$ cat config.mk
export PLATFORM = ihp-sg13g2
export DESIGN_NAME = dcache_ctrl_param
export DESIGN_NICKNAME = d
export VERILOG_FILES = /design/src/rtl/dcache_ctrl_param.sv
export SDC_FILE = /design/constraint.sdc
export NUM_CORES = 1
export LEC_CHECK = 0
export BUFFER_PORTS_ARGS = -buffer_cell sg13g2_buf_4
export CELL_PAD_IN_SITES_DETAIL_PLACEMENT = 1
export CELL_PAD_IN_SITES_GLOBAL_PLACEMENT = 1
export CORE_ASPECT_RATIO = 1.25
export CORE_UTILIZATION = 40
export DETAILED_ROUTE_END_ITERATION = 8
export GPL_ROUTABILITY_DRIVEN = 0
export HOLD_SLACK_MARGIN = 0.12
export PLACE_DENSITY_LB_ADDON = 0.1
export SETUP_SLACK_MARGIN = 0.1
export SLEW_MARGIN = 10
export SYNTH_ARGS = -nofsm -noshare
export SYNTH_HDL_FRONTEND = slang
export SYNTH_SLANG_ARGS = --single-unit
$ cat constraint.sdc
create_clock -name clk -period 3.2 [get_ports clk]
set_input_delay 0.8 -clock clk [delete_from_list [all_inputs] [get_ports clk]]
set_output_delay 0.8 -clock clk [all_outputs]
set_load 0.01 [all_outputs]
$ cat src/rtl/dcache_ctrl_param.sv
// ============================================================================
// Module  : dcache_ctrl_param
// Brief   : Direct-mapped, write-back, write-allocate data cache controller
//           with a request/acknowledge block memory port. Optional hit/miss
//           statistics are enabled with the CACHE_STATS_EN macro.
// Revision: 1.0
// ============================================================================
`default_nettype none

module dcache_ctrl_param #(
    parameter int ADDR_W = 8,
    parameter int DATA_W = 8,
    parameter int OFF_W  = 1,
    parameter int IDX_W  = 3
) (
    input  logic                           clk,
    input  logic                           reset,
    input  logic                           cpu_read,
    input  logic                           cpu_write,
    input  logic [ADDR_W-1:0]              cpu_addr,
    input  logic [DATA_W-1:0]              cpu_wdata,
    output logic [DATA_W-1:0]              cpu_rdata,
    output logic                           cpu_busy,
    output logic                           mem_read,
    output logic                           mem_write,
    output logic [ADDR_W-OFF_W-1:0]        mem_addr,
    output logic [(DATA_W << OFF_W)-1:0]   mem_wdata,
    input  logic [(DATA_W << OFF_W)-1:0]   mem_rdata,
    input  logic                           mem_ack
`ifdef CACHE_STATS_EN
    ,
    output logic [15:0]                    hit_count,
    output logic [15:0]                    miss_count
`endif
);

    localparam int BLK_W = DATA_W << OFF_W;
    localparam int TAG_W = ADDR_W - IDX_W - OFF_W;
    localparam int LINES = 1 << IDX_W;

    typedef enum logic [1:0] {
        IDLE      = 2'd0,
        WRITEBACK = 2'd1,
        ALLOCATE  = 2'd2
    } state_t;

    state_t state, state_nx;

    logic [BLK_W-1:0] data_arr [LINES];
    logic [TAG_W-1:0] tag_arr  [LINES];
    logic [LINES-1:0] valid;
    logic [LINES-1:0] dirty;

    logic [TAG_W-1:0] cpu_tag;
    logic [IDX_W-1:0] idx;
    logic [OFF_W-1:0] off;
    logic [BLK_W-1:0] line;
    logic             hit;
    logic             req;
    logic             write_hit;
    logic             fill_done;

    assign cpu_tag   = cpu_addr[ADDR_W-1 -: TAG_W];
    assign idx       = cpu_addr[OFF_W +: IDX_W];
    assign off       = cpu_addr[OFF_W-1:0];
    assign line      = data_arr[idx];
    assign hit       = valid[idx] && (tag_arr[idx] == cpu_tag);
    assign req       = cpu_read ^ cpu_write;
    assign write_hit = (state == IDLE) && req && hit && cpu_write;
    assign fill_done = (state == ALLOCATE) && mem_ack;

    assign cpu_rdata = line[int'(off)*DATA_W +: DATA_W];
    assign mem_wdata = line;
    // Write-back targets the victim's block; every other state addresses the CPU's block.
    assign mem_addr  = (state == WRITEBACK) ? {tag_arr[idx], idx} : cpu_addr[ADDR_W-1:OFF_W];

    always_ff @(posedge clk or posedge reset) begin
        if (reset) begin
            state <= IDLE;
        end else begin
            state <= state_nx;
        end
    end

    always_comb begin
        state_nx = state;
        cpu_busy = 1'b0;
        case (state)
            IDLE: begin
                if (req && !hit) begin
                    cpu_busy = 1'b1;
                    state_nx = (valid[idx] && dirty[idx]) ? WRITEBACK : ALLOCATE;
                end
            end
            WRITEBACK: begin
                cpu_busy = 1'b1;
                if (mem_ack) begin
                    state_nx = ALLOCATE;
                end
            end
            ALLOCATE: begin
                cpu_busy = 1'b1;
                if (mem_ack) begin
                    state_nx = IDLE;
                end
            end
            default: begin
                state_nx = IDLE;
            end
        endcase
        if (reset) begin
            cpu_busy = 1'b0;
        end
    end

    // Memory requests are registered so they drop the cycle after mem_ack.
    always_ff @(posedge clk or posedge reset) begin
        if (reset) begin
            valid     <= '0;
            dirty     <= '0;
            mem_read  <= 1'b0;
            mem_write <= 1'b0;
        end else begin
            mem_read  <= (state_nx == ALLOCATE);
            mem_write <= (state_nx == WRITEBACK);
            if (write_hit) begin
                dirty[idx] <= 1'b1;
            end
            if ((state == WRITEBACK) && mem_ack) begin
                dirty[idx] <= 1'b0;
            end
            if (fill_done) begin
                valid[idx] <= 1'b1;
                dirty[idx] <= 1'b0;
            end
        end
    end

    always_ff @(posedge clk) begin
        if (write_hit) begin
            data_arr[idx][int'(off)*DATA_W +: DATA_W] <= cpu_wdata;
        end
        if (fill_done) begin
            data_arr[idx] <= mem_rdata;
            tag_arr[idx]  <= cpu_tag;
        end
    end

`ifdef CACHE_STATS_EN
    logic just_filled;

    // The hit that completes a miss right after the fill is not a new access.
    always_ff @(posedge clk or posedge reset) begin
        if (reset) begin
            just_filled <= 1'b0;
            hit_count   <= 16'd0;
            miss_count  <= 16'd0;
        end else begin
            just_filled <= fill_done;
            if ((state == IDLE) && req && hit && !just_filled && (hit_count != 16'hFFFF)) begin
                hit_count <= hit_count + 16'd1;
            end
            if ((state == IDLE) && req && !hit && (miss_count != 16'hFFFF)) begin
                miss_count <= miss_count + 16'd1;
            end
        end
    end
`endif

endmodule

`default_nettype wire

Word-level counts from Yosys, hierarchy flattened
Memory sizes are Yosys's and may differ from the RTL's.
Index checks and enable logic that the tools add are counted.
{"block": "op_classes", "reduce_logical": 12, "order_cmp": 2, "eq_ne": 5, "n_mul": 0, "shifts": 3, "addsub": 1, "mux": 38, "n_div": 0, "bitwise_logic": 22}
{"operator": "$neg 4->33", "count": 1}
{"operator": "$shift 8x33->16 const A", "count": 1}
{"operator": "$shiftx 8x33->16", "count": 1}
{"operator": "$mux 1", "count": 24}
{"operator": "$mux 8", "count": 3}
{"operator": "$and 8x8->8", "count": 2}
{"operator": "$mux 16", "count": 1}
{"operator": "$or 1x1->1", "count": 16}
{"operator": "$or 8x8->8", "count": 2}
{"operator": "$shiftx 16x5->8", "count": 1}
{"operator": "$logic_and 1x1->1", "count": 9}
{"operator": "$mux 2", "count": 4}
{"operator": "$not 8->8", "count": 1}
{"operator": "$mux 7", "count": 1}
{"operator": "$bmux 1 s3", "count": 2}
{"operator": "$pmux 2 s3", "count": 1}
{"operator": "$eq 2x1->1 const B", "count": 2}
{"operator": "$eq 2x2->1 const B", "count": 2}
{"operator": "$eq 4x4->1", "count": 1}
{"operator": "$lt 3x4->1 const B", "count": 1}
{"operator": "$demux 1 s3", "count": 1}
{"operator": "$ge 3x1->1 const B", "count": 1}
{"operator": "$logic_not 2->1", "count": 1}
{"operator": "$pmux 1 s2", "count": 1}
{"operator": "3 further kinds", "count": 3}
{"block": "totals", "mem_bits_ro": 0, "n_memories": 2, "mem_bits_rw": 160, "latchBits": 0, "register_bits": 20, "word_cells": 90}
{"name": "data_arr", "depth": 8, "width": 16, "read_ports": 1, "rd_ports_with_merged_regs": 0, "wr": 1, "line": "49", "rtl": "logic [BLK_W-1:0] data_arr [LINES];"}
{"name": "tag_arr", "depth": 8, "width": 4, "read_ports": 1, "rd_ports_with_merged_regs": 0, "wr": 1, "line": "50", "rtl": "logic [TAG_W-1:0] tag_arr [LINES];"}

Logic depth before layout (Yosys ltp)
Gate-level depths: netlist of run 1.
{"block": "logic_depth", "ltp_word": 10, "mapped_depth": 12, "depth_no_buf": 7}

Worst setup path before layout of run 1
No wires, ideal clock.
{"block": "synth_path", "kind": "input -> output", "start": "input port cpu_addr[3]", "end": "output port cpu_busy", "arrival_time_ps": 2010, "cell_stages": 10, "setup_slack_ps": 390, "required_time_ps": 2400, "path_cell_list": "buf_16 -> mux2_1 -> mux4_1 -> xnor2_1 -> nand3_1 -> buf_4 -> buf_8 -> nor4_2 -> nand2b_1 -> a21oi_1"}
{"block": "synth_between", "elab_chain_cells": 8}
{"item": "from (decl)", "line": "20", "rtl": "input logic [ADDR_W-1:0] cpu_addr,"}
{"item": "$mem_v2 8x4 or $bmux 1 s3 (tied branches)"}
{"item": "$eq 4x4->1 or $mux 1 (tied branches)", "line": "67", "rtl": "assign hit = valid[idx] && (tag_arr[idx] == cpu_tag);"}
{"item": "$logic_and 1x1->1 (*)", "line": "67"}
{"item": "$logic_not 1->1 (*)", "line": "90", "rtl": "if (req && !hit) begin"}
{"item": "$logic_and 1x1->1 (*)", "line": "90"}
{"item": "$mux 1 (*)", "line": "90"}
{"item": "$pmux 1 s2 (*)", "line": "88", "rtl": "case (state)"}
{"item": "$mux 1 (*)", "line": "111", "rtl": "if (reset) begin"}
{"item": "to (decl)", "line": "23", "rtl": "output logic cpu_busy,"}
Mark *: on every way between the ends. The rest lies on a longest branch, timed or not. The select of a mux whose other input is x is not followed.

Worst setup path after layout of run 1
Ends and elaborated chain as after synthesis.

==> flow_summary.ini, run 1 <==
[status]
status = finished with violations
violations = max-fanout violations

[power_and_ir_drop]
power_leakage_nw = 1310
peakVddDrop_mv = 5.32
seqPwrFrac = 0.551
p_per_area_nw_per_um2 = 434
power.internal_mw = 6.90
netSwitchingFraction = 0.211
clkPwrFrac = 0.256
power.switching_mw = 1.85
p_comb_frac = 0.193

[hold_path]
hold-path-cell-count = 2
hp-class = register to register

[sta]
rsz0062_at_grt = yes
layout_setup_ws_ps = 178
setup_viol = 0
slew_headroom = 0.790
fin_crit_sh = 0.944
worstMarginPinSlew_ps = 527
hold_viol = 0
drv_fanout = 1
drv_slew = 0
clock_skew_ps = 7.06
fmax_mhz = 331
finalSetupTns_ps = 0
post-route-min-period_ps = 3020

[synth]
synth_comb_area_leader = multiplexers
synthTopCellsByArea = dfrbpq_1 53%, mux2_1 23%, a22oi_1 2.3%
yosysWarnings = 1
synth_top_cell_area_share = 0.528
avgSynthCellArea_um2 = 21.4
ys_seq_area_frac = 0.528
synth_top_area_cell = dfrbpq_1
synth_cells = 771
synthTopCellsByCount = 211 x mux2_1, 178 x dfrbpq_1, 50 x buf_1
synth_most_common_cell = mux2_1
synth_compound_area_frac = 0.0781
yosys_register_bits = 178
synth_ff_type = dfrbpq_1
synth-xor-area-share = 0.00352
synth_cell_types = 34
synth-simple-area-share = 0.0746
synth_area_um2 = 16500
synth_mux_area_frac = 0.250

[place]
pre_cts_ws_ps = 57.2
dpl.hpwl_um = 30100
place_inst = 1018
io_buffers = 70

[die]
die_w_um = 217
rows = 59
die_area_um2 = 56800
tap_cells = 0
start_util = 0.408
die_h_um = 262
coreArea_um2 = 40500
num_io_pins = 71

[clock_tree]
clk_pin_slew_worst_paths_ps = 30
hold_buffers = 0
clock_sinks = 178
clock_path_buffers = 3
clock_latency_ps = 370
cts_root_buf = buf_8
cts_tree = done
cts_buffers = 49
htreeDepth = 5

[route]
drc = 0
vias_per_cell = 6.15
wl_per_cell_um = 36.8
antenna_left = 0
firstDrtPassIters = 5
route.vias.total = 6662
routed_wl_um = 39800
drt_iter0_markers = 401

[global_routing]
antenna_found_initial = 0
grt_max_degree = 17
grt_pass1_vias = 7309
grt_first_pass_wirelength_um = 59000
grtUsageTotal = 0.0941
overflow = 0

[critical_path]
critPathBufInv = 3
crit_arrival_ps = 2220
crit_type = input pin to primary output
crit_chain = buf_4, buf_1, mux2_1, mux4_1, xnor2_1, nand3_1, nor4_2, nand2b_1, a21oi_1, buf_4
crit_fanout = 5
cp_top_family = simple AND/OR/NAND/NOR gates
required_ps = 2400
reg2regPathDepth = 12
critPathSlowestCell = mux4_1
startpoint_type = input pin
cp.depth = 10
cpMostUsedCell = buf_4
max_stage_delay_ps = 220
crit_path_end_kind = primary output

[final_layout]
nFillCells = 2564
drive_gt1_frac = 0.134
final_nets = 1108
syn_to_final_growth_pct = 22.1
antennaDiodeCount = 0
layout.cells.non_filler = 1083

[job]
cap_violations = 0
[worst min-delay path: stages, from the launching register on]
cell and delay (ps):
dfrbpq_1 170, inv_1 40, a22oi_1 40
[final timing paths]
kind	slack, ps	endpoint	from
setup / recovery	180	cpu_busy	cpu_addr[3]
hold / removal	290	dirty[1]	dirty[1]
setup reg to reg	990	data_arr[6][3]	tag_arr[5][2]
hold reg to reg	290	dirty[1]	dirty[1]
max in group asynchronous	1880	valid[6]	reset
min in group asynchronous	700	state[0]	reset
[layout make-up]
cell class                      instances  area (µm²)  area share
Clock inverter                         14        76.2     0.00378
Tie cell                              160        1160      0.0576
Timing Repair Buffer                  173        1820      0.0903
Inverter                               24         145     0.00720
Sequential cell                       178        8720       0.433
Multi-Input combinational cell        485        6730       0.334
Clock buffer                           49        1500      0.0746
[sequential cells by signal (all words and copies together), names as in the netlist]
name / count
valid: 8
dirty: 8
mem_read: 1
tag_arr: 32
data_arr: 128
state: 1
[through the flow]
step,cell area (µm²),total power [mW],utilization,hold slack (ps)
after floorplan,17700,5.90,-,261
after global placement,18500,6.44,0.458,273
after detailed placement,18500,6.53,0.458,277
after CTS,20100,8.79,0.497,285
after global routing,20200,9.12,0.498,304
final,20200,8.75,0.498,287
[layout by cell type (no fill, tap or decap)]
| cell | count |
|---|---|
| buf_2 | 14 |
| a21oi_1 | 25 |
| a21o_1 | 6 |
| mux4_1 | 8 |
| and2_1 | 7 |
| tiehi | 160 |
| nor2_2 | 1 |
| buf_8 | 34 |
| a22oi_1 | 35 |
| inv_1 | 36 |
| nor4_2 | 1 |
| nor2_1 | 25 |
| buf_1 | 86 |
| buf_4 | 72 |
| xnor2_1 | 1 |
| nor3_2 | 2 |
| nand2b_1 | 9 |
| xor2_1 | 3 |
| or3_1 | 1 |
| dfrbpq_1 | 178 |
| or4_1 | 1 |
| a221oi_1 | 18 |
| or2_1 | 13 |
| mux2_1 | 210 |
| nor2b_1 | 8 |
| o21ai_1 | 38 |
| nand3_1 | 20 |
| inv_2 | 1 |
| mux2_2 | 1 |
| nor4_1 | 14 |
| buf_16 | 16 |
| nor2b_2 | 1 |
| nand2_1 | 33 |
| and2_2 | 1 |
| nand3b_1 | 3 |
| inv_8 | 1 |
[logic make-up after synthesis]
family                 count (synthesis)
AO/OA/AOI/OAI                        122
AND/OR/NAND/NOR                      140
flip-flops                           178
XOR/XNOR                               4
other                                  1
buffers and inverters                107
multiplexers                         219
[power by group through the flow]
stage               sequential, mW  combinational [mW]  clock, mW
floorplan                     4.70                1.20          0
global placement              4.81                1.63          0
detailed placement            4.85                1.68          0
CTS                           4.83                1.70       2.26
global route                  4.90                1.85       2.37
finish                        4.82                1.68       2.24
[timing repair]
item,in CTS,in global routing
resized for setup,3,9
hold endpoints to repair,0,0
setup endpoints to repair,3,8
pin swaps,0,1
setup buffers,0,2
[routing by layer]
metal,wire length (µm),share of wire,global-route usage,vias to the layer above
Metal4,1680,0.042,0.00581,6
Metal1,-,-,-,3362
Metal5,64,0.0016,0,-
Metal2,21600,0.54,0.246,3095
Metal3,16400,0.41,0.138,199
No activity file was read; power rests on OpenSTA's default activity.
==> run 2: changes to the inputs <==
==> constraint.sdc (replaced) <==
create_clock -name clk -period 2.8 [get_ports clk]
set_input_delay 0.7 -clock clk [delete_from_list [all_inputs] [get_ports clk]]
set_output_delay 0.7 -clock clk [all_outputs]
set_load 0.01 [all_outputs]
==> run 2 against run 1 <==
Compared with the run above: register-to-register slack worse by 270 ps; setup slack got worse by 20 ps; highest routed layer unchanged; the flow still finishes with violations (max-fanout violations); critical endpoint unchanged; sequential power rose by 15%; clock skew grew 4.5 ps; clock-buffer cell count did not move; via count is 1.5% higher; cell count is 2.6% higher; critical path depth fell by 1; global-route usage down 0.083 points; cell area is 2.2% higher.
==> flow_summary.ini, run 2 (synthesis gave the netlist of run 1 again) <==
[status]
status = finished with violations
violations = max-fanout violations

[critical_path]
crit_type = input pin to primary output
reg2reg_slack_ps = 720
crit_arrival_ps = 1940
timing.rr.end = data_arr[3][12]
crit_fanout = 8
rr_startpoint = tag_arr[1][2]
startpoint_type = input pin
required_ps = 2100
crit_path_end_kind = primary output
reg2regPathDepth = 12

[global_routing]
overflow = 0
grt_max_degree = 17
antenna_found_initial = 0
grt_pass1_vias = 7469
grt_first_pass_wirelength_um = 58700
grtUsageTotal = 0.0933

[die]
coreArea_um2 = 40500
start_util = 0.408
num_io_pins = 71
die_area_um2 = 56800
rows = 59
die_w_um = 217
die_h_um = 262
tap_cells = 0

[sta]
drv_fanout = 1
setup_viol = 0
hold_viol = 0
fmax_mhz = 379
drv_slew = 0
clock_skew_ps = 11.5
layout_setup_ws_ps = 159
fin_crit_sh = 0.943
post-route-min-period_ps = 2640
rsz0062_at_grt = yes
worstMarginPinSlew_ps = 604
slew_headroom = 0.759

[final_layout]
drive_gt1_frac = 0.167
multi_input_area_um2 = 6760
max_flop_register = data_arr
mostFrequentLayoutCells = 211 x mux2_1, 178 x dfrbpq_1, 160 x tiehi, 79 x buf_1, 75 x buf_4
largest_reg_flops = 128
utilization = 0.509
layout.cells.non_filler = 1111
register_area_um2 = 8720
syn_to_final_growth_pct = 24.7
top_regs = data_arr: 128 flops, tag_arr: 32 flops
final_area_um2 = 20600
final_nets = 1136
final_common_cell = mux2_1
antennaDiodeCount = 0
nFillCells = 2530

[route]
firstDrtPassIters = 4
wl_per_cell_um = 35.5
drc = 0
route.vias.total = 6761
routed_wl_um = 39400
vias_per_cell = 6.09
top_layer_used = Metal5
antenna_left = 0
drt_iter0_markers = 324
wl_metal4_um = 1970
metal2_length_um = 20700
wl_metal3_um = 16700

[clock_tree]
htreeDepth = 5
hold_buffers = 0
clk_pin_slew_worst_paths_ps = 30
clock_sinks = 178
cts_buffers = 49
clock_latency_ps = 380
cts_tree = done
cts_root_buf = buf_8
clock_path_buffers = 3

[power_and_ir_drop]
peakVddDrop_mv = 7.75
p_per_area_nw_per_um2 = 488
power_leakage_nw = 1290

[hold_path]
hp-class = register to register
hold-path-endpoint = dirty[1]
hold-path-cell-count = 2
min_from = dirty[1]

[place]
dpl.hpwl_um = 29700
place_inst = 1037
place_area_um2 = 18800
pre_cts_ws_ps = -49.2
io_buffers = 70

[job]
cap_violations = 0
-- run 2: cell count changes in the layout (fill, tap and decap cells not counted), moves of 3 or more --
cell    previous run  this run
buf_8             34        40
nor2_1            25        22
buf_2             14        39
buf_1             86        79
buf_4             72        75
nor2_2             1         4
-- run 2: how the worst max path moves through the flow --
| stage | startpoint | end | cells after the start |
|---|---|---|---|
| CTS | cpu_addr[3] | cpu_rdata[5] | 9 |
| finish | cpu_addr[2] | cpu_busy | 9 |
| global placement | cpu_addr[3] | mem_wdata[5] | 9 |
| global route | cpu_addr[2] | cpu_busy | 11 |
| detailed placement | cpu_addr[3] | cpu_rdata[5] | 9 |
| floorplan | cpu_addr[3] | cpu_busy | 10 |
-- run 2: area by class of cell --
cell class                 instances  share of cell area
multi-input combinational        485               0.328
clock inverter                    14             0.00370
tie                              160              0.0564
sequential                       178               0.424
inverter                          24             0.00705
timing repair buffer             201               0.108
clock buffer                      49              0.0731
-- run 2: power breakdown --
group,internal (mW),switching (mW)
clock,1.71,0.841
sequential,5.09,0.424
combinational,1.14,0.839
total,7.94,2.10
-- run 2: critical path, stage by stage --
cell and delay [ps]:
buf_16 60, mux2_1 150, mux4_1 190, nand3b_1 150, xor2_1 170, nor4_2 210, nand2b_2 150, a21oi_2 70
buf_8 90
-- run 2: through the flow --
stage / setup TNS [ps] / total power, mW / hold slack (ps)
4_1_cts: 0 / 10.1 / 288
3_5_place_dp: -104 / 7.49 / 279
3_3_place_gp: -72.4 / 7.39 / 273
6_report: 0 / 10.0 / 287
2_1_floorplan: 0 / 6.74 / 261
5_1_grt: 0 / 10.5 / 308
-- run 2: layer usage --
layer	vias to the layer above	track usage
Metal2	3182	0.241
Metal1	3423	-
Metal5	-	0
Metal3	154	0.140
Metal4	2	0.00403
-- run 2: timing repair --
| action | 4_1_cts | 5_1_grt |
|---|---|---|
| setup buffers | 5 | 6 |
| resized for setup | 8 | 20 |
| pin swaps | 4 | 8 |
| endpoints found under the setup margin | 10 | 14 |
==> run 3: changes to the inputs <==
--- a/config.mk
+++ b/config.mk
@@ -14,6 +14,7 @@
 export GPL_ROUTABILITY_DRIVEN = 0
 export HOLD_SLACK_MARGIN = 0.12
 export PLACE_DENSITY_LB_ADDON = 0.1
+export REMOVE_ABC_BUFFERS = 1
 export SETUP_SLACK_MARGIN = 0.1
 export SLEW_MARGIN = 10
 export SYNTH_ARGS = -nofsm -noshare
==> run 3 against run 2 <==
Compared with the run above: the flow still finishes with violations (max-fanout violations); clock skew is 5.5 ps lower; sequential power barely moved; total power is 0.51% higher; cell area rose by 0.58%; non-clock buffer count up 10; critical path depth increased by 2; clock-buffer cell count unchanged; register-to-register slack improved by 60 ps; cell count grew 0.90%; critical path type unchanged.
==> flow_summary.ini, run 3 (synthesis gave the netlist of run 1 again) <==
[status]
status = finished with violations
violations = max-fanout violations

[hold_path]
hp-class = register to register

[critical_path]
cp_top_family = buffers and inverters
crit_chain = buf_4, buf_2, mux2_1, a22oi_1, a21o_1, nand3_1, buf_4, nor4_2, nand2b_2, a21oi_2, buf_8
crit_fanout = 8
max_stage_delay_ps = 170
crit_arrival_ps = 1970
reg2reg_slack_ps = 780
startpoint_type = input pin
required_ps = 2100
critPathBufInv = 4
cpMostUsedCell = buf_4
critPathSlowestCell = mux2_1
crit_type = input pin to primary output
crit_path_end_kind = primary output

[sta]
hold_viol = 0
fmax_mhz = 374
clock_skew_ps = 6.04
slew_headroom = 0.768
drv_slew = 0
fin_crit_sh = 0.954
worstMarginPinSlew_ps = 583
rsz0062_at_grt = yes
post-route-min-period_ps = 2670
setup_viol = 0
drv_fanout = 1
finalSetupTns_ps = 0
hold-worst-slack_ps = 291

[final_layout]
syn_to_final_growth_pct = 25.4
max_flop_register = data_arr
antennaDiodeCount = 0
final_common_cell = mux2_1
largest_reg_flops = 128
layout.cells.non_filler = 1121
drive_gt1_frac = 0.164
top_regs = data_arr: 128 flops, tag_arr: 32 flops
final_nets = 1146
mostFrequentLayoutCells = 210 x mux2_1, 178 x dfrbpq_1, 160 x tiehi, 88 x buf_1, 73 x buf_4

[clock_tree]
hold_buffers = 0
cts_tree = done
clk_pin_slew_worst_paths_ps = 30
htreeDepth = 5
cts_root_buf = buf_8
cts_buffers = 49
clock_sinks = 178
clock_latency_ps = 380
clock_path_buffers = 3

[global_routing]
grt_max_degree = 17
grtUsageTotal = 0.0958
overflow = 0
grt_first_pass_wirelength_um = 60300
grt_pass1_vias = 7540
antenna_found_initial = 0

[die]
start_util = 0.408
num_io_pins = 71
die_w_um = 217
die_area_um2 = 56800
die_h_um = 262
coreArea_um2 = 40500
tap_cells = 0
rows = 59

[route]
route.vias.total = 6895
drc = 0
antenna_left = 0
routed_wl_um = 40600
vias_per_cell = 6.15
drt_iter0_markers = 390
firstDrtPassIters = 4
wl_per_cell_um = 36.2

[place]
place_inst = 1048
io_buffers = 70
dpl.hpwl_um = 30700

[job]
cap_violations = 0

[power_and_ir_drop]
power_leakage_nw = 1290
p_per_area_nw_per_um2 = 488
peakVddDrop_mv = 7.72
[run 3: changes by cell type in the layout (fill, tap and decap cells not counted), moves of 2 or more]
cell	previous run	this run
buf_4	75	73
buf_2	39	37
nor2_1	22	24
nor2_2	4	2
buf_8	40	45
buf_1	79	88
[run 3: worst register-to-register path, stage by stage, from the launching register on]
cell and delay (ps):
dfrbpq_1 190, mux2_1 120, mux4_1 210, xnor2_1 90, nand3_1 100, buf_4 100
buf_1 110, buf_1 150, buf_1 160, nor4_1 190, a21oi_1 110, buf_2 190
mux2_1 180
[run 3: power by group]
| group | internal [mW] | switching (mW) | total, mW |
|---|---|---|---|
| Sequential | 5.09 | 0.421 | 5.51 |
| Clock | 1.71 | 0.857 | 2.57 |
| Combinational | 1.16 | 0.858 | 2.01 |
| Total | 7.96 | 2.14 | 10.1 |
[run 3: final cells by class]
| type | count | area (µm²) |
|---|---|---|
| clock inverter | 14 | 76.2 |
| sequential | 178 | 8720 |
| clock buffer | 49 | 1500 |
| tie | 160 | 1160 |
| timing repair buffer | 211 | 2360 |
| inverter | 24 | 145 |
| multi-input combinational | 485 | 6740 |
| fill | 2527 | 19800 |
[run 3: per-layer routing]
metal | part of all wire | routed length, µm | GRT usage
Metal5 | 0 | 0 | 0
Metal4 | 0.030 | 1210 | 0.00480
Metal3 | 0.41 | 16600 | 0.139
Metal2 | 0.56 | 22800 | 0.253
[run 3: final timing paths]
check                         startpoint              end  depth (start not counted)
max                          cpu_addr[1]         cpu_busy                         11
min                             dirty[1]         dirty[1]                          2
max reg2reg                tag_arr[3][2]  data_arr[6][15]                         12
min reg2reg                     dirty[1]         dirty[1]                          2
max in group asynchronous          reset         valid[7]                          4
min in group asynchronous          reset         state[0]                          2
[run 3: what timing repair did]
action	CTS	global route
endpoints found under the setup margin	5	17
setup buffers	6	4
cloned	0	0
gates resized for setup	10	13
pin swaps	6	5
[run 3: stage by stage]
step | area [µm²] | setup WS [ps] | util | power (mW)
after floorplan | 16700 | 13.7 | - | 6.63
after global placement | 18900 | 44.5 | 0.467 | 7.40
after detailed placement | 18900 | -1.20 | 0.467 | 7.51
after CTS | 20600 | 82.4 | 0.509 | 10.1
after global routing | 20700 | 35.3 | 0.512 | 10.5
final | 20700 | 127 | 0.512 | 10.1
